This run uses the IHP SG13G2 PDK with a modified .lib file. The gates' delay, capacitance and power values were changed, so the results differ from those of the original IHP SG13G2. The other PDK files (.lef, .gds, wire RC) are unchanged.

### config.mk
export PLATFORM = ihp-sg13g2
export DESIGN_NAME = alu_seq_flat
export DESIGN_NICKNAME = d
export VERILOG_FILES = /design/src/rtl/alu_seq_pkg.sv /design/src/rtl/alu_seq_if.sv /design/src/rtl/alu_seq.sv /design/src/flat_wrapper.sv
export SDC_FILE = /design/constraint.sdc
export NUM_CORES = 1
export LEC_CHECK = 0
export BUFFER_PORTS_ARGS = -buffer_cell sg13g2_buf_4
export CAP_MARGIN = 0
export CORE_ASPECT_RATIO = 0.5
export CORE_UTILIZATION = 30
export CTS_CLUSTER_DIAMETER = 100
export CTS_CLUSTER_SIZE = 6
export DETAILED_ROUTE_END_ITERATION = 16
export LIB_FILES = /design/modified/sg13g2_stdcell_typ_1p20V_25C.lib
export RECOVER_POWER = 25
export REMOVE_ABC_BUFFERS = 1
export SLEW_MARGIN = 20
export SYNTH_ARGS = -nofsm -noshare
export SYNTH_HDL_FRONTEND = slang
export SYNTH_SLANG_ARGS = --single-unit
export TNS_END_PERCENT = 100
### constraint.sdc
create_clock -name clk -period 1.7 [get_ports clk]
set_input_delay 0.17 -clock clk [delete_from_list [all_inputs] [get_ports clk]]
set_output_delay 0.17 -clock clk [all_outputs]
set_load 0.05 [all_outputs]
### src/rtl/alu_seq_pkg.sv
// Shared definitions for the multi-word ALU sequencer.
//   - state_e        : FSM state encoding (IDLE, ISSUE, CAPTURE, DONE)
//   - FLAG_*         : bit positions inside the 5-bit flag vector
//                      {lcarry, acarry, zero, sign, overflow}
//   - OP_*_DEF       : default ALU operation codes
package alu_seq_pkg;

  typedef enum logic [1:0] {
    ST_IDLE    = 2'd0,
    ST_ISSUE   = 2'd1,
    ST_CAPTURE = 2'd2,
    ST_DONE    = 2'd3
  } state_e;

  localparam int FLAG_W        = 5;
  localparam int FLAG_LCARRY   = 4;
  localparam int FLAG_ACARRY   = 3;
  localparam int FLAG_ZERO     = 2;
  localparam int FLAG_SIGN     = 1;
  localparam int FLAG_OVERFLOW = 0;

  localparam logic [3:0] OP_ADD_DEF = 4'h0;
  localparam logic [3:0] OP_ADC_DEF = 4'h1;
  localparam logic [3:0] OP_SUB_DEF = 4'h2;
  localparam logic [3:0] OP_SBB_DEF = 4'h3;

endpackage

### src/rtl/alu_seq_if.sv
// Bus between the sequencer and the external word-wide ALU.
//   master (sequencer): drives alu_lhs, alu_rhs, alu_op, alu_assert;
//                       receives alu_bus, alu_bus_en_n, alu_flags.
//   slave  (ALU)      : the reverse directions.
// alu_bus_en_n is active-low: the ALU pulls it low in the cycle its result
// on alu_bus (and alu_flags) is valid.
interface alu_seq_if #(
  parameter int WIDTH = 8
) ();
  logic [WIDTH-1:0] alu_lhs;
  logic [WIDTH-1:0] alu_rhs;
  logic [3:0]       alu_op;
  logic             alu_assert;
  logic [WIDTH-1:0] alu_bus;
  logic             alu_bus_en_n;
  logic [4:0]       alu_flags;

  modport master (
    output alu_lhs, alu_rhs, alu_op, alu_assert,
    input  alu_bus, alu_bus_en_n, alu_flags
  );

  modport slave (
    input  alu_lhs, alu_rhs, alu_op, alu_assert,
    output alu_bus, alu_bus_en_n, alu_flags
  );
endinterface

### src/rtl/alu_seq.sv
// alu_seq: sequences a WIDTH*WORDS add/subtract through an external
// WIDTH-bit ALU, least significant word first, chaining the carry through
// the ALU's ADC/SBB operations.
//
// Ports
//   clk, rst_n       : clock, asynchronous active-low reset
//   start            : request pulse, taken only while ready=1
//   sub              : 0 = A+B, 1 = A-B (sampled with start)
//   a_in, b_in       : WIDTH*WORDS operands (sampled with start)
//   ready            : high in IDLE and DONE
//   done             : one-cycle pulse, result/flags valid
//   result           : full-width result, held until the next accepted start
//   flags_out        : {lcarry, acarry, zero, sign, overflow} of the full result
//   alu (master)     : per-word operands/opcode/request out, bus/flags in
//
// Build option
//   ALU_SEQ_FLAGS_EN : when defined, flags_out carries the accumulated flags;
//                      otherwise flags_out is tied to zero and no flag
//                      storage exists.
//
// Timing without bus waits: the start-accept edge is edge 1 and done is
// high after edge 2*WORDS+1 (ISSUE/CAPTURE per word).
module alu_seq #(
  parameter int         WIDTH  = 8,
  parameter int         WORDS  = 2,
  parameter logic [3:0] OP_ADD = alu_seq_pkg::OP_ADD_DEF,
  parameter logic [3:0] OP_ADC = alu_seq_pkg::OP_ADC_DEF,
  parameter logic [3:0] OP_SUB = alu_seq_pkg::OP_SUB_DEF,
  parameter logic [3:0] OP_SBB = alu_seq_pkg::OP_SBB_DEF
) (
  input  logic                     clk,
  input  logic                     rst_n,
  input  logic                     start,
  input  logic                     sub,
  input  logic [WIDTH*WORDS-1:0]   a_in,
  input  logic [WIDTH*WORDS-1:0]   b_in,
  output logic                     ready,
  output logic                     done,
  output logic [WIDTH*WORDS-1:0]   result,
  output logic [4:0]               flags_out,
  alu_seq_if.master                alu
);
  import alu_seq_pkg::*;

  localparam int TOT_W = WIDTH * WORDS;
  localparam int IDX_W = (WORDS > 1) ? $clog2(WORDS) : 1;
  localparam logic [IDX_W-1:0] LAST_IDX = IDX_W'(WORDS - 1);

  function automatic logic [WIDTH-1:0] word_of(input logic [TOT_W-1:0] v,
                                               input logic [IDX_W-1:0] i);
    return v[int'(i)*WIDTH +: WIDTH];
  endfunction

  // First word starts a fresh add/subtract; later words chain the carry.
  function automatic logic [3:0] op_for(input logic is_sub, input logic first);
    if (first) return is_sub ? OP_SUB : OP_ADD;
    else       return is_sub ? OP_SBB : OP_ADC;
  endfunction

  state_e           state_q,  state_d;
  logic [IDX_W-1:0] idx_q,    idx_d;
  logic [TOT_W-1:0] result_q, result_d;
  logic [TOT_W-1:0] a_q,      a_d;
  logic [TOT_W-1:0] b_q,      b_d;
  logic             sub_q,    sub_d;
  logic             done_q,   done_d;
  logic             assert_q, assert_d;
  logic [WIDTH-1:0] lhs_q,    lhs_d;
  logic [WIDTH-1:0] rhs_q,    rhs_d;
  logic [3:0]       op_q,     op_d;

  logic             accept;
  logic             bus_cap;
  logic             last_word;
  logic [IDX_W-1:0] idx_nxt;

  assign ready     = (state_q == ST_IDLE) || (state_q == ST_DONE);
  assign accept    = ready && start;
  assign bus_cap   = (state_q == ST_CAPTURE) && !alu.alu_bus_en_n;
  assign last_word = (idx_q == LAST_IDX);
  assign idx_nxt   = idx_q + IDX_W'(1);

  always_comb begin
    state_d  = state_q;
    idx_d    = idx_q;
    result_d = result_q;
    a_d      = a_q;
    b_d      = b_q;
    sub_d    = sub_q;
    lhs_d    = lhs_q;
    rhs_d    = rhs_q;
    op_d     = op_q;
    assert_d = assert_q;
    done_d   = 1'b0;

    unique case (state_q)
      ST_IDLE, ST_DONE: begin
        if (accept) begin
          // Outputs are registered, so word 0 is presented as ISSUE begins.
          a_d      = a_in;
          b_d      = b_in;
          sub_d    = sub;
          idx_d    = '0;
          result_d = '0;
          lhs_d    = word_of(a_in, '0);
          rhs_d    = word_of(b_in, '0);
          op_d     = op_for(sub, 1'b1);
          assert_d = 1'b1;
          state_d  = ST_ISSUE;
        end else begin
          state_d = ST_IDLE;
        end
      end

      ST_ISSUE: begin
        state_d = ST_CAPTURE;
      end

      ST_CAPTURE: begin
        // No timeout: a stalled ALU holds the sequencer here indefinitely.
        if (bus_cap) begin
          result_d[int'(idx_q)*WIDTH +: WIDTH] = alu.alu_bus;
          if (last_word) begin
            lhs_d    = '0;
            rhs_d    = '0;
            op_d     = '0;
            assert_d = 1'b0;
            done_d   = 1'b1;
            state_d  = ST_DONE;
          end else begin
            idx_d   = idx_nxt;
            lhs_d   = word_of(a_q, idx_nxt);
            rhs_d   = word_of(b_q, idx_nxt);
            op_d    = op_for(sub_q, 1'b0);
            state_d = ST_ISSUE;
          end
        end
      end

      default: begin
        state_d = ST_IDLE;
      end
    endcase
  end

  always_ff @(posedge clk or negedge rst_n) begin
    if (!rst_n) begin
      state_q  <= ST_IDLE;
      idx_q    <= '0;
      result_q <= '0;
      lhs_q    <= '0;
      rhs_q    <= '0;
      op_q     <= '0;
      assert_q <= 1'b0;
      done_q   <= 1'b0;
    end else begin
      state_q  <= state_d;
      idx_q    <= idx_d;
      result_q <= result_d;
      lhs_q    <= lhs_d;
      rhs_q    <= rhs_d;
      op_q     <= op_d;
      assert_q <= assert_d;
      done_q   <= done_d;
    end
  end

  // Latched operands are only read after an accept, so they need no reset.
  always_ff @(posedge clk) begin
    a_q   <= a_d;
    b_q   <= b_d;
    sub_q <= sub_d;
  end

`ifdef ALU_SEQ_FLAGS_EN
  logic [FLAG_W-1:0] flags_q, flags_d;
  logic              zacc_q,  zacc_d;

  // zero must hold across every word; the other flags describe the top word.
  always_comb begin
    flags_d = flags_q;
    zacc_d  = zacc_q;
    if (accept) begin
      flags_d = '0;
      zacc_d  = 1'b1;
    end else if (bus_cap) begin
      zacc_d = zacc_q & alu.alu_flags[FLAG_ZERO];
      if (last_word) begin
        flags_d            = alu.alu_flags;
        flags_d[FLAG_ZERO] = zacc_q & alu.alu_flags[FLAG_ZERO];
      end
    end
  end

  always_ff @(posedge clk or negedge rst_n) begin
    if (!rst_n) begin
      flags_q <= '0;
      zacc_q  <= 1'b1;
    end else begin
      flags_q <= flags_d;
      zacc_q  <= zacc_d;
    end
  end

  assign flags_out = flags_q;
`else
  logic unused_flags;
  assign unused_flags = ^alu.alu_flags;
  assign flags_out    = 5'b0;
`endif

  assign done           = done_q;
  assign result         = result_q;
  assign alu.alu_lhs    = lhs_q;
  assign alu.alu_rhs    = rhs_q;
  assign alu.alu_op     = op_q;
  assign alu.alu_assert = assert_q;

endmodule

### src/flat_wrapper.sv
// flat-port wrapper written by rule: the top's interface ports become plain ports
module alu_seq_flat import alu_seq_pkg::*;
#(
  parameter int         WIDTH  = 8,
  parameter int         WORDS  = 2,
  parameter logic [3:0] OP_ADD = alu_seq_pkg::OP_ADD_DEF,
  parameter logic [3:0] OP_ADC = alu_seq_pkg::OP_ADC_DEF,
  parameter logic [3:0] OP_SUB = alu_seq_pkg::OP_SUB_DEF,
  parameter logic [3:0] OP_SBB = alu_seq_pkg::OP_SBB_DEF
)
  (clk, rst_n, start, sub, a_in, b_in, ready, done, result, flags_out, alu_alu_lhs, alu_alu_rhs, alu_alu_op, alu_alu_assert, alu_alu_bus, alu_alu_bus_en_n, alu_alu_flags);
  alu_seq_if #(.WIDTH(WIDTH)) alu_i ();
  input  logic clk;
  input  logic rst_n;
  input  logic start;
  input  logic sub;
  input  logic [WIDTH*WORDS-1:0] a_in;
  input  logic [WIDTH*WORDS-1:0] b_in;
  output logic ready;
  output logic done;
  output logic [WIDTH*WORDS-1:0] result;
  output logic [4:0] flags_out;
  output wire logic [$bits(alu_i.alu_lhs)-1:0] alu_alu_lhs;
  output wire logic [$bits(alu_i.alu_rhs)-1:0] alu_alu_rhs;
  output wire logic [$bits(alu_i.alu_op)-1:0] alu_alu_op;
  output wire logic [$bits(alu_i.alu_assert)-1:0] alu_alu_assert;
  input wire logic [$bits(alu_i.alu_bus)-1:0] alu_alu_bus;
  input wire logic [$bits(alu_i.alu_bus_en_n)-1:0] alu_alu_bus_en_n;
  input wire logic [$bits(alu_i.alu_flags)-1:0] alu_alu_flags;
  assign alu_alu_lhs = alu_i.alu_lhs;
  assign alu_alu_rhs = alu_i.alu_rhs;
  assign alu_alu_op = alu_i.alu_op;
  assign alu_alu_assert = alu_i.alu_assert;
  assign alu_i.alu_bus = alu_alu_bus;
  assign alu_i.alu_bus_en_n = alu_alu_bus_en_n;
  assign alu_i.alu_flags = alu_alu_flags;
  alu_seq #(.WIDTH(WIDTH), .WORDS(WORDS), .OP_ADD(OP_ADD), .OP_ADC(OP_ADC), .OP_SUB(OP_SUB), .OP_SBB(OP_SBB)) u_core (.clk(clk), .rst_n(rst_n), .start(start), .sub(sub), .a_in(a_in), .b_in(b_in), .ready(ready), .done(done), .result(result), .flags_out(flags_out), .alu(alu_i));
endmodule
### ihp-sg13g2_excerpts/config.mk
# Some lines of ihp-sg13g2/config.mk
# The design's config.mk overrides what is set with ?=.
export DONT_USE_CELLS += \
sg13g2_lgcp_1 \
sg13g2_sighold \
sg13g2_slgcp_1 \
sg13g2_dfrbp_2
export CORE_MARGIN ?= 17.5
export PLACE_DENSITY ?= 0.65
export MIN_ROUTING_LAYER    ?= Metal2
export MAX_ROUTING_LAYER    ?= Metal5
### ihp-sg13g2_excerpts/tech.lef
# Some lines of ihp-sg13g2/lef/sg13g2_tech.lef
LAYER Metal2
  TYPE ROUTING ;
  DIRECTION VERTICAL ;
  PITCH 0.48 ;
  WIDTH 0.20 ;
END Metal2
LAYER Metal3
  TYPE ROUTING ;
  DIRECTION HORIZONTAL ;
  PITCH 0.42 ;
  WIDTH 0.20 ;
END Metal3
LAYER Metal4
  TYPE ROUTING ;
  DIRECTION VERTICAL ;
  PITCH 0.48 ;
  WIDTH 0.20 ;
END Metal4
LAYER Metal5
  TYPE ROUTING ;
  DIRECTION HORIZONTAL ;
  PITCH 0.42 ;
  WIDTH 0.20 ;
END Metal5
# Some lines of ihp-sg13g2/lef/sg13g2_stdcell.lef
SITE CoreSite
  CLASS CORE ;
  SIZE 0.48 BY 3.78 ;
END CoreSite
### ihp-sg13g2_excerpts/setRC.tcl
# Some lines of ihp-sg13g2/setRC.tcl
# kohm/um and pF/um, for estimates until the routed wires are extracted.
set_layer_rc -layer Metal2 -resistance 2.53519E-03 -capacitance 1.69121E-04
set_layer_rc -layer Metal3 -resistance 1.54329E-03 -capacitance 1.82832E-04
set_layer_rc -layer Metal4 -resistance 6.31424E-04 -capacitance 1.66454E-04
set_layer_rc -layer Metal5 -resistance 6.84051E-04 -capacitance 8.57431E-05
set_wire_rc -signal -resistance 2.07259E-03 -capacitance 1.73072E-04
set_wire_rc -clock -resistance 2.48603E-03 -capacitance 1.44812E-04
### ihp-sg13g2_excerpts/modified/cells.lib
/* modified .lib: these are not the original PDK's values */
/* Excerpt of the modified library that the flow read. It holds, for a selection of cell families,
   the type with the most instances after synthesis of run 1. It also covers part of the worst setup
   path after layout of run 1. Some of that path's arcs have their delay table, with only the index
   points near the path's slews and loads. The other tables are samples, cut to their first index
   points. Other cells, attributes and tables are omitted. */
/* /design/modified/sg13g2_stdcell_typ_1p20V_25C.lib (modified) */
library (sg13g2_stdcell_typ_1p20V_25C) {
  delay_model : table_lookup;
  capacitive_load_unit (1,pf);
  leakage_power_unit : "1pW";
  time_unit : "1ns";
  voltage_unit : "1V";
  nom_voltage : 1.2;
  power_lut_template (POWER_7x7ds1) {
    variable_1 : input_transition_time;
    variable_2 : total_output_net_capacitance;
  }
  lu_table_template (TIMING_DELAY_7x7ds1) {
    variable_1 : input_net_transition;
    variable_2 : total_output_net_capacitance;
  }
  power_lut_template (passive_POWER_7x1ds1) {
    variable_1 : input_transition_time;
  }
  cell (sg13g2_a21oi_1) {
    area : 9.072;
    cell_leakage_power : 91.5816;
    pin (Y) {
      direction : "output";
      function : "!((A1*A2)+B1)";
      max_capacitance : 0.3;
      timing () {
        related_pin : "A1";
        timing_sense : negative_unate;
        timing_type : combinational;
        cell_rise (TIMING_DELAY_7x7ds1) {
          index_1 ("0.0186, 0.0966, 0.174");
          index_2 ("0.001, 0.0234, 0.039");
          values ( \
            "0.0567613, 0.216231, 0.325171", \
            "0.0879038, 0.255506, 0.364959", \
            "0.104951, 0.288527, 0.399373" \
          );
        }
      }
      internal_power () {
        related_pin : "B1";
        rise_power (POWER_7x7ds1) {
          index_1 ("0.0186, 0.0966");
          index_2 ("0.001, 0.0234");
          values ( \
            "0.00218273, 0.00261823", \
            "0.00212488, 0.00237601" \
          );
        }
      }
    }
    pin (A1) {
      direction : "input";
      capacitance : 0.00343587;
      rise_capacitance : 0.00340395;
      fall_capacitance : 0.00346779;
    }
    pin (A2) {
      direction : "input";
      capacitance : 0.00347642;
      rise_capacitance : 0.00352923;
      fall_capacitance : 0.0034236;
    }
    pin (B1) {
      direction : "input";
      capacitance : 0.00328125;
      rise_capacitance : 0.00336163;
      fall_capacitance : 0.00320088;
    }
  }
  cell (sg13g2_and2_1) {
    area : 9.072;
    cell_leakage_power : 140.362;
    pin (X) {
      direction : "output";
      function : "(A*B)";
      max_capacitance : 0.3;
      timing () {
        related_pin : "A";
        timing_sense : positive_unate;
        timing_type : combinational;
        cell_rise (TIMING_DELAY_7x7ds1) {
          index_1 ("0.0186, 0.0966");
          index_2 ("0.001, 0.0234, 0.039");
          values ( \
            "0.0662975, 0.135082, 0.178785", \
            "0.0984872, 0.168245, 0.211872" \
          );
        }
      }
    }
    pin (A) {
      direction : "input";
      capacitance : 0.00294937;
      rise_capacitance : 0.00295147;
      fall_capacitance : 0.00294726;
    }
    pin (B) {
      direction : "input";
      capacitance : 0.0029419;
      rise_capacitance : 0.00300382;
      fall_capacitance : 0.00287998;
    }
  }
  cell (sg13g2_buf_1) {
    area : 7.2576;
    cell_leakage_power : 59.5712;
    pin (X) {
      direction : "output";
      function : "A";
      max_capacitance : 0.3;
      timing () {
        related_pin : "A";
        timing_sense : positive_unate;
        timing_type : combinational;
        cell_rise (TIMING_DELAY_7x7ds1) {
          index_1 ("0.0186, 0.0966, 0.174, 0.3294");
          index_2 ("0.039, 0.0648");
          values ( \
            "0.185902, 0.270058", \
            "0.225664, 0.309687", \
            "0.250781, 0.334946", \
            "0.288038, 0.371822" \
          );
        }
      }
    }
    pin (A) {
      direction : "input";
      capacitance : 0.00205968;
      rise_capacitance : 0.00208638;
      fall_capacitance : 0.00203299;
    }
  }
  cell (sg13g2_buf_2) {
    area : 9.072;
    pin (X) {
      direction : "output";
      function : "A";
      max_capacitance : 0.6;
      timing () {
        related_pin : "A";
        timing_sense : positive_unate;
        timing_type : combinational;
        cell_rise (TIMING_DELAY_7x7ds1) {
          index_1 ("0.0966, 0.174, 0.3294");
          index_2 ("0.001, 0.0468, 0.078");
          values ( \
            "0.109405, 0.192726, 0.243875", \
            "0.137748, 0.222802, 0.274029", \
            "0.178767, 0.268769, 0.319162" \
          );
        }
      }
    }
    pin (A) {
      direction : "input";
      capacitance : 0.00238353;
      rise_capacitance : 0.00242333;
      fall_capacitance : 0.00234372;
    }
  }
  cell (sg13g2_dfrbpq_1) {
    area : 48.9888;
    cell_leakage_power : 331.835;
    pin (Q) {
      direction : "output";
      function : "IQ";
      max_capacitance : 0.3;
      timing () {
        related_pin : "CLK";
        timing_sense : non_unate;
        timing_type : rising_edge;
        cell_rise (TIMING_DELAY_7x7ds1) {
          index_1 ("0.0186, 0.0966");
          index_2 ("0.0234, 0.039");
          values ( \
            "0.23928, 0.286062", \
            "0.280478, 0.327385" \
          );
        }
      }
    }
    pin (CLK) {
      direction : "input";
      capacitance : 0.00229883;
      rise_capacitance : 0.00246456;
      fall_capacitance : 0.00210549;
      internal_power () {
        rise_power (passive_POWER_7x1ds1) {
          index_1 ("0.0186, 0.0966, 0.174");
          values ( \
            "0.00729089, 0.00703593, 0.00705335" \
          );
        }
      }
    }
    pin (D) {
      direction : "input";
      capacitance : 0.00117828;
      rise_capacitance : 0.00116991;
      fall_capacitance : 0.00118667;
    }
    pin (RESET_B) {
      direction : "input";
      capacitance : 0.00422193;
      rise_capacitance : 0.00423017;
      fall_capacitance : 0.00421506;
    }
    ff (IQ,IQN) {
      clear : "RESET_B'";
      clocked_on : "CLK";
      next_state : "D";
    }
  }
  cell (sg13g2_inv_1) {
    area : 5.4432;
    cell_leakage_power : 37.8019;
    pin (Y) {
      direction : "output";
      function : "!(A)";
      max_capacitance : 0.3;
      timing () {
        related_pin : "A";
        timing_sense : negative_unate;
        timing_type : combinational;
        cell_rise (TIMING_DELAY_7x7ds1) {
          index_1 ("0.0186, 0.0966, 0.174");
          index_2 ("0.001, 0.0234");
          values ( \
            "0.0376334, 0.155361", \
            "0.0728951, 0.233104", \
            "0.0905105, 0.294685" \
          );
        }
      }
    }
    pin (A) {
      direction : "input";
      capacitance : 0.00243733;
      rise_capacitance : 0.00248132;
      fall_capacitance : 0.00239335;
    }
  }
  cell (sg13g2_mux2_1) {
    area : 18.144;
    cell_leakage_power : 184.754;
    pin (X) {
      direction : "output";
      function : "(!S*A0)+(S*A1)";
      max_capacitance : 0.3;
      timing () {
        related_pin : "A0";
        timing_sense : positive_unate;
        timing_type : combinational;
        cell_rise (TIMING_DELAY_7x7ds1) {
          index_1 ("0.0186, 0.0966");
          index_2 ("0.001, 0.0234, 0.039");
          values ( \
            "0.0762072, 0.144328, 0.187146", \
            "0.110464, 0.178905, 0.221816" \
          );
        }
      }
      internal_power () {
        related_pin : "S";
        rise_power (POWER_7x7ds1) {
          index_1 ("0.0186, 0.0966, 0.174");
          index_2 ("0.001, 0.0234");
          values ( \
            "0.00608144, 0.00633644", \
            "0.00602024, 0.00626231", \
            "0.00599933, 0.00619397" \
          );
        }
      }
    }
    pin (A0) {
      direction : "input";
      capacitance : 0.00233566;
      rise_capacitance : 0.00237133;
      fall_capacitance : 0.00229999;
    }
    pin (A1) {
      direction : "input";
      capacitance : 0.00242307;
      rise_capacitance : 0.0024586;
      fall_capacitance : 0.00238755;
    }
    pin (S) {
      direction : "input";
      capacitance : 0.00424226;
      rise_capacitance : 0.00428114;
      fall_capacitance : 0.00420339;
    }
  }
  cell (sg13g2_nand2b_1) {
    area : 9.072;
    cell_leakage_power : 127.332;
    pin (Y) {
      direction : "output";
      function : "!(!A_N*B)";
      max_capacitance : 0.3;
      timing () {
        related_pin : "A_N";
        timing_sense : positive_unate;
        timing_type : combinational;
        cell_rise (TIMING_DELAY_7x7ds1) {
          index_1 ("0.0186, 0.0966");
          index_2 ("0.001, 0.0234, 0.039");
          values ( \
            "0.0614661, 0.138724, 0.190079", \
            "0.10082, 0.178752, 0.230328" \
          );
        }
      }
    }
    pin (A_N) {
      direction : "input";
      capacitance : 0.00280272;
      rise_capacitance : 0.00284012;
      fall_capacitance : 0.00276533;
    }
    pin (B) {
      direction : "input";
      capacitance : 0.00378171;
      rise_capacitance : 0.00392964;
      fall_capacitance : 0.0036338;
    }
  }
  cell (sg13g2_nor2b_1) {
    area : 9.072;
    cell_leakage_power : 118.535;
    pin (Y) {
      direction : "output";
      function : "!(A+!B_N)";
      max_capacitance : 0.3;
      timing () {
        related_pin : "A";
        timing_sense : negative_unate;
        timing_type : combinational;
        cell_rise (TIMING_DELAY_7x7ds1) {
          index_1 ("0.0186, 0.0966, 0.174");
          index_2 ("0.001, 0.0234");
          values ( \
            "0.0370881, 0.176492", \
            "0.0611668, 0.213528", \
            "0.0741471, 0.248642" \
          );
        }
      }
    }
    pin (A) {
      direction : "input";
      capacitance : 0.00245572;
      rise_capacitance : 0.0025178;
      fall_capacitance : 0.00239365;
    }
    pin (B_N) {
      direction : "input";
      capacitance : 0.00190338;
      rise_capacitance : 0.00192875;
      fall_capacitance : 0.00187802;
    }
  }
  cell (sg13g2_o21ai_1) {
    area : 9.072;
    cell_leakage_power : 94.98;
    pin (Y) {
      direction : "output";
      function : "!((A1+A2)*B1)";
      max_capacitance : 0.3;
      timing () {
        related_pin : "A1";
        timing_sense : negative_unate;
        timing_type : combinational;
        cell_rise (TIMING_DELAY_7x7ds1) {
          index_1 ("0.0186, 0.0966");
          index_2 ("0.001, 0.0234, 0.039");
          values ( \
            "0.0915729, 0.306369, 0.453448", \
            "0.130627, 0.350764, 0.498231" \
          );
        }
      }
    }
    pin (A1) {
      direction : "input";
      capacitance : 0.00316926;
      rise_capacitance : 0.00325633;
      fall_capacitance : 0.00308218;
    }
    pin (A2) {
      direction : "input";
      capacitance : 0.00314016;
      rise_capacitance : 0.00331589;
      fall_capacitance : 0.00296444;
    }
    pin (B1) {
      direction : "input";
      capacitance : 0.00301705;
      rise_capacitance : 0.00310164;
      fall_capacitance : 0.00293246;
    }
  }
  cell (sg13g2_or2_1) {
    area : 9.072;
    cell_leakage_power : 68.937;
    pin (X) {
      direction : "output";
      function : "(A+B)";
      max_capacitance : 0.3;
      timing () {
        related_pin : "A";
        timing_sense : positive_unate;
        timing_type : combinational;
        cell_rise (TIMING_DELAY_7x7ds1) {
          index_1 ("0.0186, 0.0966, 0.174");
          index_2 ("0.001, 0.0234");
          values ( \
            "0.0822954, 0.178618", \
            "0.136554, 0.233641", \
            "0.171546, 0.269901" \
          );
        }
      }
    }
    pin (A) {
      direction : "input";
      capacitance : 0.00207375;
      rise_capacitance : 0.00206581;
      fall_capacitance : 0.00208168;
    }
    pin (B) {
      direction : "input";
      capacitance : 0.00192958;
      rise_capacitance : 0.00197313;
      fall_capacitance : 0.00188603;
    }
  }
  cell (sg13g2_tiehi) {
    area : 7.2576;
    cell_leakage_power : 44.7109;
    pin (L_HI) {
      direction : "output";
      function : "1";
    }
  }
  cell (sg13g2_xnor2_1) {
    area : 14.5152;
    cell_leakage_power : 175.29;
    pin (Y) {
      direction : "output";
      function : "!(A^B)";
      max_capacitance : 0.3;
      timing () {
        related_pin : "B";
        timing_sense : non_unate;
        timing_type : combinational;
        cell_rise (TIMING_DELAY_7x7ds1) {
          index_1 ("0.0966, 0.174");
          index_2 ("0.001, 0.0234, 0.039");
          values ( \
            "0.120703, 0.345957, 0.490458", \
            "0.149099, 0.400795, 0.546846" \
          );
        }
      }
    }
    pin (A) {
      direction : "input";
      capacitance : 0.00590288;
      rise_capacitance : 0.00593773;
      fall_capacitance : 0.00586803;
    }
    pin (B) {
      direction : "input";
      capacitance : 0.00534273;
      rise_capacitance : 0.00536509;
      fall_capacitance : 0.00532036;
    }
  }
}
# results with the modified .lib
# Use of the excerpt's cells after synthesis of run 1
[synth_cells_by_type] cell_type="dfrbpq_1" n=56 area_um2=2743.4
[synth_cells_by_type] cell_type="a21oi_1" n=36 area_um2=326.6
[synth_cells_by_type] cell_type="inv_1" n=35 area_um2=190.5
[synth_cells_by_type] cell_type="mux2_1" n=33 area_um2=598.8
[synth_cells_by_type] cell_type="nor2b_1" n=18 area_um2=163.3
[synth_cells_by_type] cell_type="buf_1" n=14 area_um2=101.6
[synth_cells_by_type] cell_type="buf_2" n=5 area_um2=45.4
[synth_cells_by_type] cell_type="nand2b_1" n=4 area_um2=36.3
[synth_cells_by_type] cell_type="or2_1" n=2 area_um2=18.1
[synth_cells_by_type] cell_type="xnor2_1" n=1 area_um2=14.5
[synth_cells_by_type] cell_type="and2_1" n=1 area_um2=9.1
[synth_cells_by_type] cell_type="o21ai_1" n=1 area_um2=9.1
[synth_cells_by_type] cell_type="tiehi" n=1 area_um2=7.3
[synth_cells_by_type] cell_type="types not in the excerpt (13)" n=56 area_um2=714.9
[synth_cells_by_type] cell_type="total" n=263 area_um2=4978.7

# Slew, load and delay along the final worst setup path of run 1
# Loads are pin plus wire capacitance. Wire resistance can move a delay away from a plain table lookup.
[layout_path_start] kind="reg2out" launch_clock_arrival_ns=0.2024
[layout_path_arcs] cell_type="dfrbpq_1" arc="CLK to Q" edges="rise to rise" wire_delay_in_ns=0.0000 input_transition_ns=0.0353 fanout=6 load_pF=0.0292 cell_delay_ns=0.2653 t_out_ns=0.4677
[layout_path_arcs] cell_type="xnor2_1" arc="B to Y" edges="rise to rise" wire_delay_in_ns=0.0003 input_transition_ns=0.1341 fanout=3 load_pF=0.0127 cell_delay_ns=0.2585 t_out_ns=0.7266
[layout_path_arcs] cell_type="buf_2" arc="A to X" edges="rise to rise" wire_delay_in_ns=0.0002 input_transition_ns=0.2270 fanout=7 load_pF=0.0389 cell_delay_ns=0.2232 t_out_ns=0.9500
[layout_path_arcs] cell_type="buf_1" arc="A to X" edges="rise to rise" wire_delay_in_ns=0.0006 input_transition_ns=0.1074 fanout=8 load_pF=0.0396 cell_delay_ns=0.2307 t_out_ns=1.1812
[layout_path_arcs] cell_type="buf_4" arc="A to X" edges="rise to rise" wire_delay_in_ns=0.0008 input_transition_ns=0.1950 fanout=1 load_pF=0.0537 cell_delay_ns=0.2259 t_out_ns=1.4080
[layout_path_end] t_arrival_ns=1.4088 required_ns=1.5300 setup_slack_ns=0.1212

# results with the modified .lib
==> summary.md, run 1 <==
| Metric | Value |
|---|---|
| Syn Area/Cell | 18.93 um^2 |
| Critical path arrival | 1410 ps |
| Skew-Pair Late Insertion Delay | 200 ps |
| Vias per cell | 5.310 |
| Setup crit start kind | register |
| Largest net degree at the start of global routing | 9 |
| Port bufs | 81 |
| Slew of the pin with the lowest slew margin | 338.8 ps |
| Total Wirelength | 10.17 mm |
| Vias in the first global route | 2306 |
| Cts bufs inserted | 9 |
| Synth warn | 1 |
| Worst VDD drop | 11.36 mV |
| Clock tree from TritonCTS | done |
| Diode count | 0 |
| Remaining antenna violation count | 0 |
| Crit Path Class | reg2out |
| Max Slew Vio Count | 0 |
| Setup crit end kind | output pin |
| Max-fanout violation count | 0 |
| Primary FF master, synth | dfrbpq_1 |
| CTS max path bufs | 2 |
| Final setup fails | 0 |
| Total die area | 0.02739 mm^2 |
| Distinct cell type count after synthesis | 26 |
| Initial DRC Count | 104 |
| Sink Count | 56 |
| Fraction of layout cells with a size suffix above 1 | 0.2467 |
| Max Clk Rate | 633.4 MHz |
| Sequential share of power | 0.386 |
| Starting Density | 0.3148 |
| H-tree Lvls | 3 |
| Power Total | 0.005135 W |
| Leak pwr | 472.2 nW |
| Final GP Congestion | 0.5062 |
| Pwr Density | 800.2 mW/mm^2 |
| N_taps | 0 |
| FP Rows | 23 |
| Final core utilization | 0.4058 |
| Core box area | 0.01582 mm^2 |
| Synthesized instance count | 263 |
| CP max FO | 8 |
| Die height | 126.1 um |
| Synthesis-to-layout area growth | 28.90% |
| Most frequent cells in the layout | buf_4 (76), dfrbpq_1 (56), a21oi_1 (36), inv_1 (35) |
| Switching part of the total | 0.3809 |
| GR Overflow Total | 0 |
| Sequential-to-total area share from yosys stat | 0.5510 |
| Pre-Repair DR Iteration Count | 4 |
| DPL Wire Length | 8.186 mm |
| Clock root cell | buf_8 |
| CP Data Required Time | 1530 ps |
| Overall Global Routing Usage | 0.05147 |
| Drt wl/cell | 26.69 um |
| Shortest period the worst path allows | 1579 ps |
| Initial antenna violation count | 0 |
| Residual DRC count | 0 |
| Reg clk slew, reported paths | 40 ps |
| Synthesized area | 0.004979 mm^2 |
| Reg2reg path depth | 6 |
| Hold buffers post-CTS | 0 |
| Slew headroom | 0.8649 |
| MaxCap Viol Count | 0 |
| RSZ-0062 raised after global routing | false |
| Fin crit share | 0.9287 |
| Most common cell after layout, fill and taps aside | buf_4 |
| Hold path depth | 2 |
| Worst Skew | 1.995 ps |
| Psw | 0.001956 W |
| #FFs+latches synth | 56 |
| Status | complete, no violations |
| Clock power share | 0.130 |
| Via count | 2023 |
| First-pass GRT wire length | 15.88 mm |
| Hold WC Path Type | in2reg |
| Num ports | 94 |
| # nets final | 433 |
| Die X | 217.2 um |
| Combinational power share | 0.484 |
| Fin. Hold Viols | 0 |
| Pint | 0.003179 W |
## synthesized netlist by cell type (all sizes together) (2+ instances only)
cell type  number  area [um^2]
dfrbpq         56         2743
a21oi          37        341.1
inv            37        205.0
mux2           33        598.8
buf            28        344.7
nor2b          18        163.3
nor3           18        163.3
a221oi         17        246.8
nand2           4        29.03
nand2b          4        36.29
or2             2        18.14
## logic make-up after synthesis
logic type	after synthesis	share of synthesized area
AND/OR/NAND/NOR	50	0.09001
other	2	0.002915
buffers and inverters	65	0.1104
flip-flops	56	0.5510
multiplexers	33	0.1203
XOR/XNOR	1	0.002915
AO/OA/AOI/OAI	56	0.1224
## path summary, 6_finish.rpt
path	from	to	slack, ps
worst max-delay path	u_core.state_q[1]	ready	120
worst min-delay path	b_in[14]	u_core.b_q[14]	170
worst max register to register	u_core.state_q[1]	u_core.a_q[9]	220
worst min register to register	u_core.a_q[15]	u_core.a_q[15]	330
max in group asynchronous	rst_n	u_core.alu.alu_assert	800
min in group asynchronous	rst_n	u_core.alu.alu_lhs[2]	320
## power by group through the flow
stage | clock network [W] | registers [W] | logic, W
2_1_floorplan | 0 | 0.00249 | 0.000892
3_3_place_gp | 0 | 0.00199 | 0.00250
3_5_place_dp | 0 | 0.00200 | 0.00251
4_1_cts | 0.000686 | 0.00199 | 0.00253
5_1_grt | 0.000740 | 0.00204 | 0.00269
6_report | 0.000666 | 0.00198 | 0.00249
## metrics by stage
stage	instances	hold slack, ps	cell area [um^2]	setup TNS [ps]	setup WS [ps]
floorplan	257	274.8	4794	-34840	-853.1
global placement	371	317.5	6232	0	273.5
detailed placement	371	318.1	6232	0	280.8
CTS	380	155.9	6445	0	32.99
global route	381	145.7	6418	0	18.23
finish	381	166.2	6418	0	121.2
## flip-flops by register name, summed over array words and instances, names as in the netlist
register	cells
u_core.a_q	8
u_core.alu.alu_assert	1
u_core.alu.alu_lhs	8
u_core.alu.alu_op	2
u_core.alu.alu_rhs	8
u_core.b_q	8
u_core.done	1
u_core.idx_q	1
u_core.result	16
u_core.state_q	2
u_core.sub_q	1
## area by class of cell
class | count | area, um^2
Clock buffer | 9 | 212.3
Fill cell | 980 | 9399
Inverter | 37 | 205.0
Multi-Input combinational cell | 140 | 1671
Sequential cell | 56 | 2743
Tie cell | 24 | 174.2
Timing Repair Buffer | 115 | 1412
## routing by layer
metal	track usage	vias to the layer above	wire length (um)
Metal1	-	1146	-
Metal2	0.1287	866	5637
Metal3	0.08295	11	4479
Metal4	0	0	53
Metal5	0	-	0
## critical path, stage by stage (launching register included)
cell,delay [ps]
dfrbpq_1,270
xnor2_1,260
buf_2,220
buf_1,230
buf_4,230
## repair_timing
item                       in CTS  in global routing
setup buffers                   0                  1
hold endpoints to repair        0                  0
gates resized for setup         0                  1
setup endpoints to repair       0                  1
Power figures use the tool's default switching activity.
==> inputs of run 2 (changes only) <==
--- a/config.mk
+++ b/config.mk
@@ -5,6 +5,7 @@
 export SDC_FILE = /design/constraint.sdc
 export NUM_CORES = 1
 export LEC_CHECK = 0
+export ABC_AREA = 1
 export BUFFER_PORTS_ARGS = -buffer_cell sg13g2_buf_4
 export CAP_MARGIN = 0
 export CORE_ASPECT_RATIO = 0.5
# results with the modified .lib
==> run 2 against run 1 <==
  * Synthesized cell count rose by 14%
  * Critical path depth rose by 3
  * Hold slack got worse by 3.4 ps
  * Cell count rose by 10%
  * Die area fell by 4.9%
  * Design area fell by 3.1%
  * Clock skew rose by 0.64 ps
  * Non-clock buffer count fell by 8
  * Critical path type is now reg2reg
  * Largest power group unchanged
==> summary.md, run 2 <==
| Metric | Value |
|---|---|
| Switching part of the total | 0.3769 (-0.004031) |
| Setup crit end kind | register |
| Total Wirelength | 9.247 mm (-9.1%) |
| Largest net degree at the start of global routing | 9 (unchanged) |
| Most common cell after layout, fill and taps aside | buf_4 |
| Yosys top cell by area | dfrbpq_1 |
| Slew headroom | 0.9022 (+0.03738) |
| GR Overflow Total | 0 (unchanged) |
| Most frequent cells after synthesis | dfrbpq_1 (56), nor2_1 (55), nand2_1 (50) |
| Crit path to | u_core.b_q[15] |
| Starting Density | 0.3194 (+0.004637) |
| Syn Area/Cell | 15.56 um^2 (-18%) |
| DPL Wire Length | 7.481 mm (-8.6%) |
| Setup crit start kind | register |
| Cts bufs inserted | 9 (unchanged) |
| Pre-CTS setup slack | 407.1 ps (+126.4 ps) |
| First-pass GRT wire length | 14.52 mm (-8.5%) |
| Synthesized area | 0.004667 mm^2 (-6.3%) |
| Worst Skew | 2.638 ps (+0.6432 ps) |
| Slew of the pin with the lowest slew margin | 245.1 ps (-93.72 ps) |
| Fin. Hold Viols | 0 (unchanged) |
| Crit. path cell count | 7 (+3) |
| Pwr Density | 758.5 mW/mm^2 (-5.2%) |
| Final core utilization | 0.4259 (+0.02010) |
| Remaining antenna violation count | 0 (unchanged) |
| Post-Layout Cell Count | 420 (+10%) |
| Most frequent cells in the layout | buf_4 (80), dfrbpq_1 (56), nor2_1 (55), nand2_1 (50), inv_1 (38) |
| Initial DRC Count | 63 (-39%) |
| Port bufs | 81 (unchanged) |
| Largest family of logic cells by synthesized area | simple AND/OR/NAND/NOR gates |
| Fill count | 912 (-6.9%) |
| RSZ-0062 raised after global routing | false |
| Setup Fix Bufs, Post-CTS | 0 (unchanged) |
| Post-synthesis compound-gate area fraction | 0.07114 (-0.05131) |
| CP max FO | 8 (unchanged) |
| Min-delay src | b_in[14] |
| Area contributors post-synth | dfrbpq_1 (59%), nor2_1 (8.6%), nand2_1 (7.8%), nor2b_1 (6.6%), o21ai_1 (6.2%) |
| R2R Setup Slk | 400 ps (+180 ps) |
| Vias per cell | 4.638 (-13%) |
| Max-fanout violation count | 0 (unchanged) |
| Count leader, synth | dfrbpq_1 |
| Fraction of layout cells with a size suffix above 1 | 0.2357 (-0.01100) |
| H-tree Lvls | 3 (unchanged) |
| Die X | 211.4 um (-2.7%) |
| CP bufs+invs | 2 (-1) |
| Worst R2R End | u_core.b_q[15] |
| Total die area | 0.02604 mm^2 (-4.9%) |
| CP delay by family, top | buffers and inverters |
| Drt wl/cell | 22.02 um (-18%) |
| Post-synth top area share | 0.5879 (+0.03685) |
| Primary FF master, synth | dfrbpq_1 |
| Pre-Repair DR Iteration Count | 4 (unchanged) |
| N_taps | 0 (unchanged) |
| Worst R2R Start | u_core.state_q[0] |
| Core box area | 0.01461 mm^2 (-7.6%) |
| Critical path arrival | 1340 ps (-70 ps) |
| Post-synthesis simple-gate area fraction | 0.2519 (+0.1619) |
| Skew-Pair Late Insertion Delay | 200 ps (about the same) |
| Sink Count | 56 (unchanged) |
| Initial antenna violation count | 0 (unchanged) |
| # nets final | 472 (+9.0%) |
| CP peak stage delay | 260 ps (about the same) |
| Combinational power share | 0.464 (-0.020) |
| Final GP Congestion | 0.4705 (-7.1%) |
| Final setup fails | 0 (unchanged) |
| CTS max path bufs | 2 (unchanged) |
| Reg clk slew, reported paths | 30 ps (about the same) |
| FP Rows | 22 (-4.3%) |
| Hold WC Path Type | in2reg |
| Worst VDD drop | 8.339 mV (-27%) |
| Synthesized instance count | 300 (+14%) |
| Crit path cell chain | and2_1, nor2_2, nor2b_1, buf_1, buf_1, nand2_1, o21ai_1 |
| Crit path max-delay cell type | buf_1 |
| Max Clk Rate | 770.9 MHz (+22%) |
| MaxCap Viol Count | 0 (unchanged) |
| Reg2reg path depth | 7 (+1) |
| Synth warn | 1 (unchanged) |
| Mux cell area share after synthesis | 0 (-0.1203) |
| Power Total | 0.004719 W (-8.1%) |
| Pint | 0.002940 W (-7.5%) |
| Clock power share | 0.141 (+0.011) |
| Via count | 1948 (-3.7%) |
| Cts repair resizes | 0 (unchanged) |
| XOR/XNOR Fraction of Synth Area | 0 (-0.002915) |
| Leak pwr | 422.8 nW (-10%) |
| Psw | 0.001779 W (-9.1%) |
| Hold buffers post-CTS | 0 (unchanged) |
| Diode count | 0 (unchanged) |
| Final setup margin | 402.8 ps (+281.6 ps) |
| Distinct cell type count after synthesis | 22 (-15%) |
| Max Slew Vio Count | 0 (unchanged) |
| Die height | 123.2 um (-2.3%) |
| Inst Count DP | 411 (+11%) |
| #FFs+latches synth | 56 (unchanged) |
| Synthesis-to-layout area growth | 33.32% |
| Clock root cell | buf_8 |
| Num ports | 94 (unchanged) |
| Clock tree from TritonCTS | done |
| Sequential share of power | 0.395 (+0.009) |
| Overall Global Routing Usage | 0.04902 (-0.002455) |
| Crit Path Class | reg2reg |
| Shortest period the worst path allows | 1297 ps (-281.6 ps) |
| Critical Path Most Common Cell | buf_1 |
| Status | complete, no violations |
| CP Data Required Time | 1750 ps (+220 ps) |
| Hold path depth | 3 (+1) |
| Vias in the first global route | 2164 (-6.2%) |
| Residual DRC count | 0 (unchanged) |
| Sequential-to-total area share from yosys stat | 0.5879 (+0.03685) |
| Max reg flops | 16 (unchanged) |
| Fin crit share | 0.7631 (-0.1656) |
| Critical path startpoint | u_core.state_q[0] |
==> run 2: layout make-up <==
type,instances,area [um^2],area share
Tie cell,24,174.2,0.02800
Clock buffer,9,212.3,0.03412
Inverter,40,225.0,0.03616
Timing Repair Buffer,107,1359,0.2184
Multi-Input combinational cell,184,1508,0.2423
Sequential cell,56,2743,0.4409
==> run 2: how the worst min path moves through the flow <==
stage | slack (ps) | end
3_3_place_gp | 320 | u_core.alu.alu_lhs[0]
2_1_floorplan | 270 | u_core.alu.alu_assert
3_5_place_dp | 320 | u_core.alu.alu_rhs[5]
4_1_cts | 150 | u_core.b_q[14]
6_report | 160 | u_core.b_q[14]
5_1_grt | 150 | u_core.a_q[10]
==> run 2: logic make-up after synthesis <==
family,count (synthesis)
and+or+nand+nor,148
DFF,56
other,2
AOI/OAI and AO/OA,36
buffers and inverters,58
==> run 2: stage by stage <==
stage / hold slack (ps) / cell area (um^2) / TNS (ps)
2_1_floorplan: 274.8 / 4650 / -11560
3_3_place_gp: 318.7 / 6017 / 0
3_5_place_dp: 320.3 / 6017 / 0
4_1_cts: 149.1 / 6229 / 0
5_1_grt: 151.3 / 6222 / 0
6_report: 162.8 / 6222 / 0
==> run 2: power by group through the flow <==
stage / clock network [W] / logic [W] / registers, W
2_1_floorplan: 0 / 0.000816 / 0.00241
5_1_grt: 0.000735 / 0.00243 / 0.00191
4_1_cts: 0.000687 / 0.00224 / 0.00187
3_3_place_gp: 0 / 0.00221 / 0.00187
3_5_place_dp: 0 / 0.00223 / 0.00188
6_report: 0.000663 / 0.00219 / 0.00187
==> run 2: per-layer routing <==
layer / vias up / wire length (um) / track usage
Metal1: 1161 / - / -
Metal4: 0 / 8 / 0
Metal2: 783 / 5368 / 0.1233
Metal5: - / 0 / 0
Metal3: 4 / 3870 / 0.07780
==> run 2: worst register-to-register path, stage by stage, from the launching register on <==
cell and delay, ps:
dfrbpq_1 220, and2_1 110, nor2_2 30, nor2b_1 120
buf_1 260, buf_1 240, nand2_1 100, o21ai_1 70
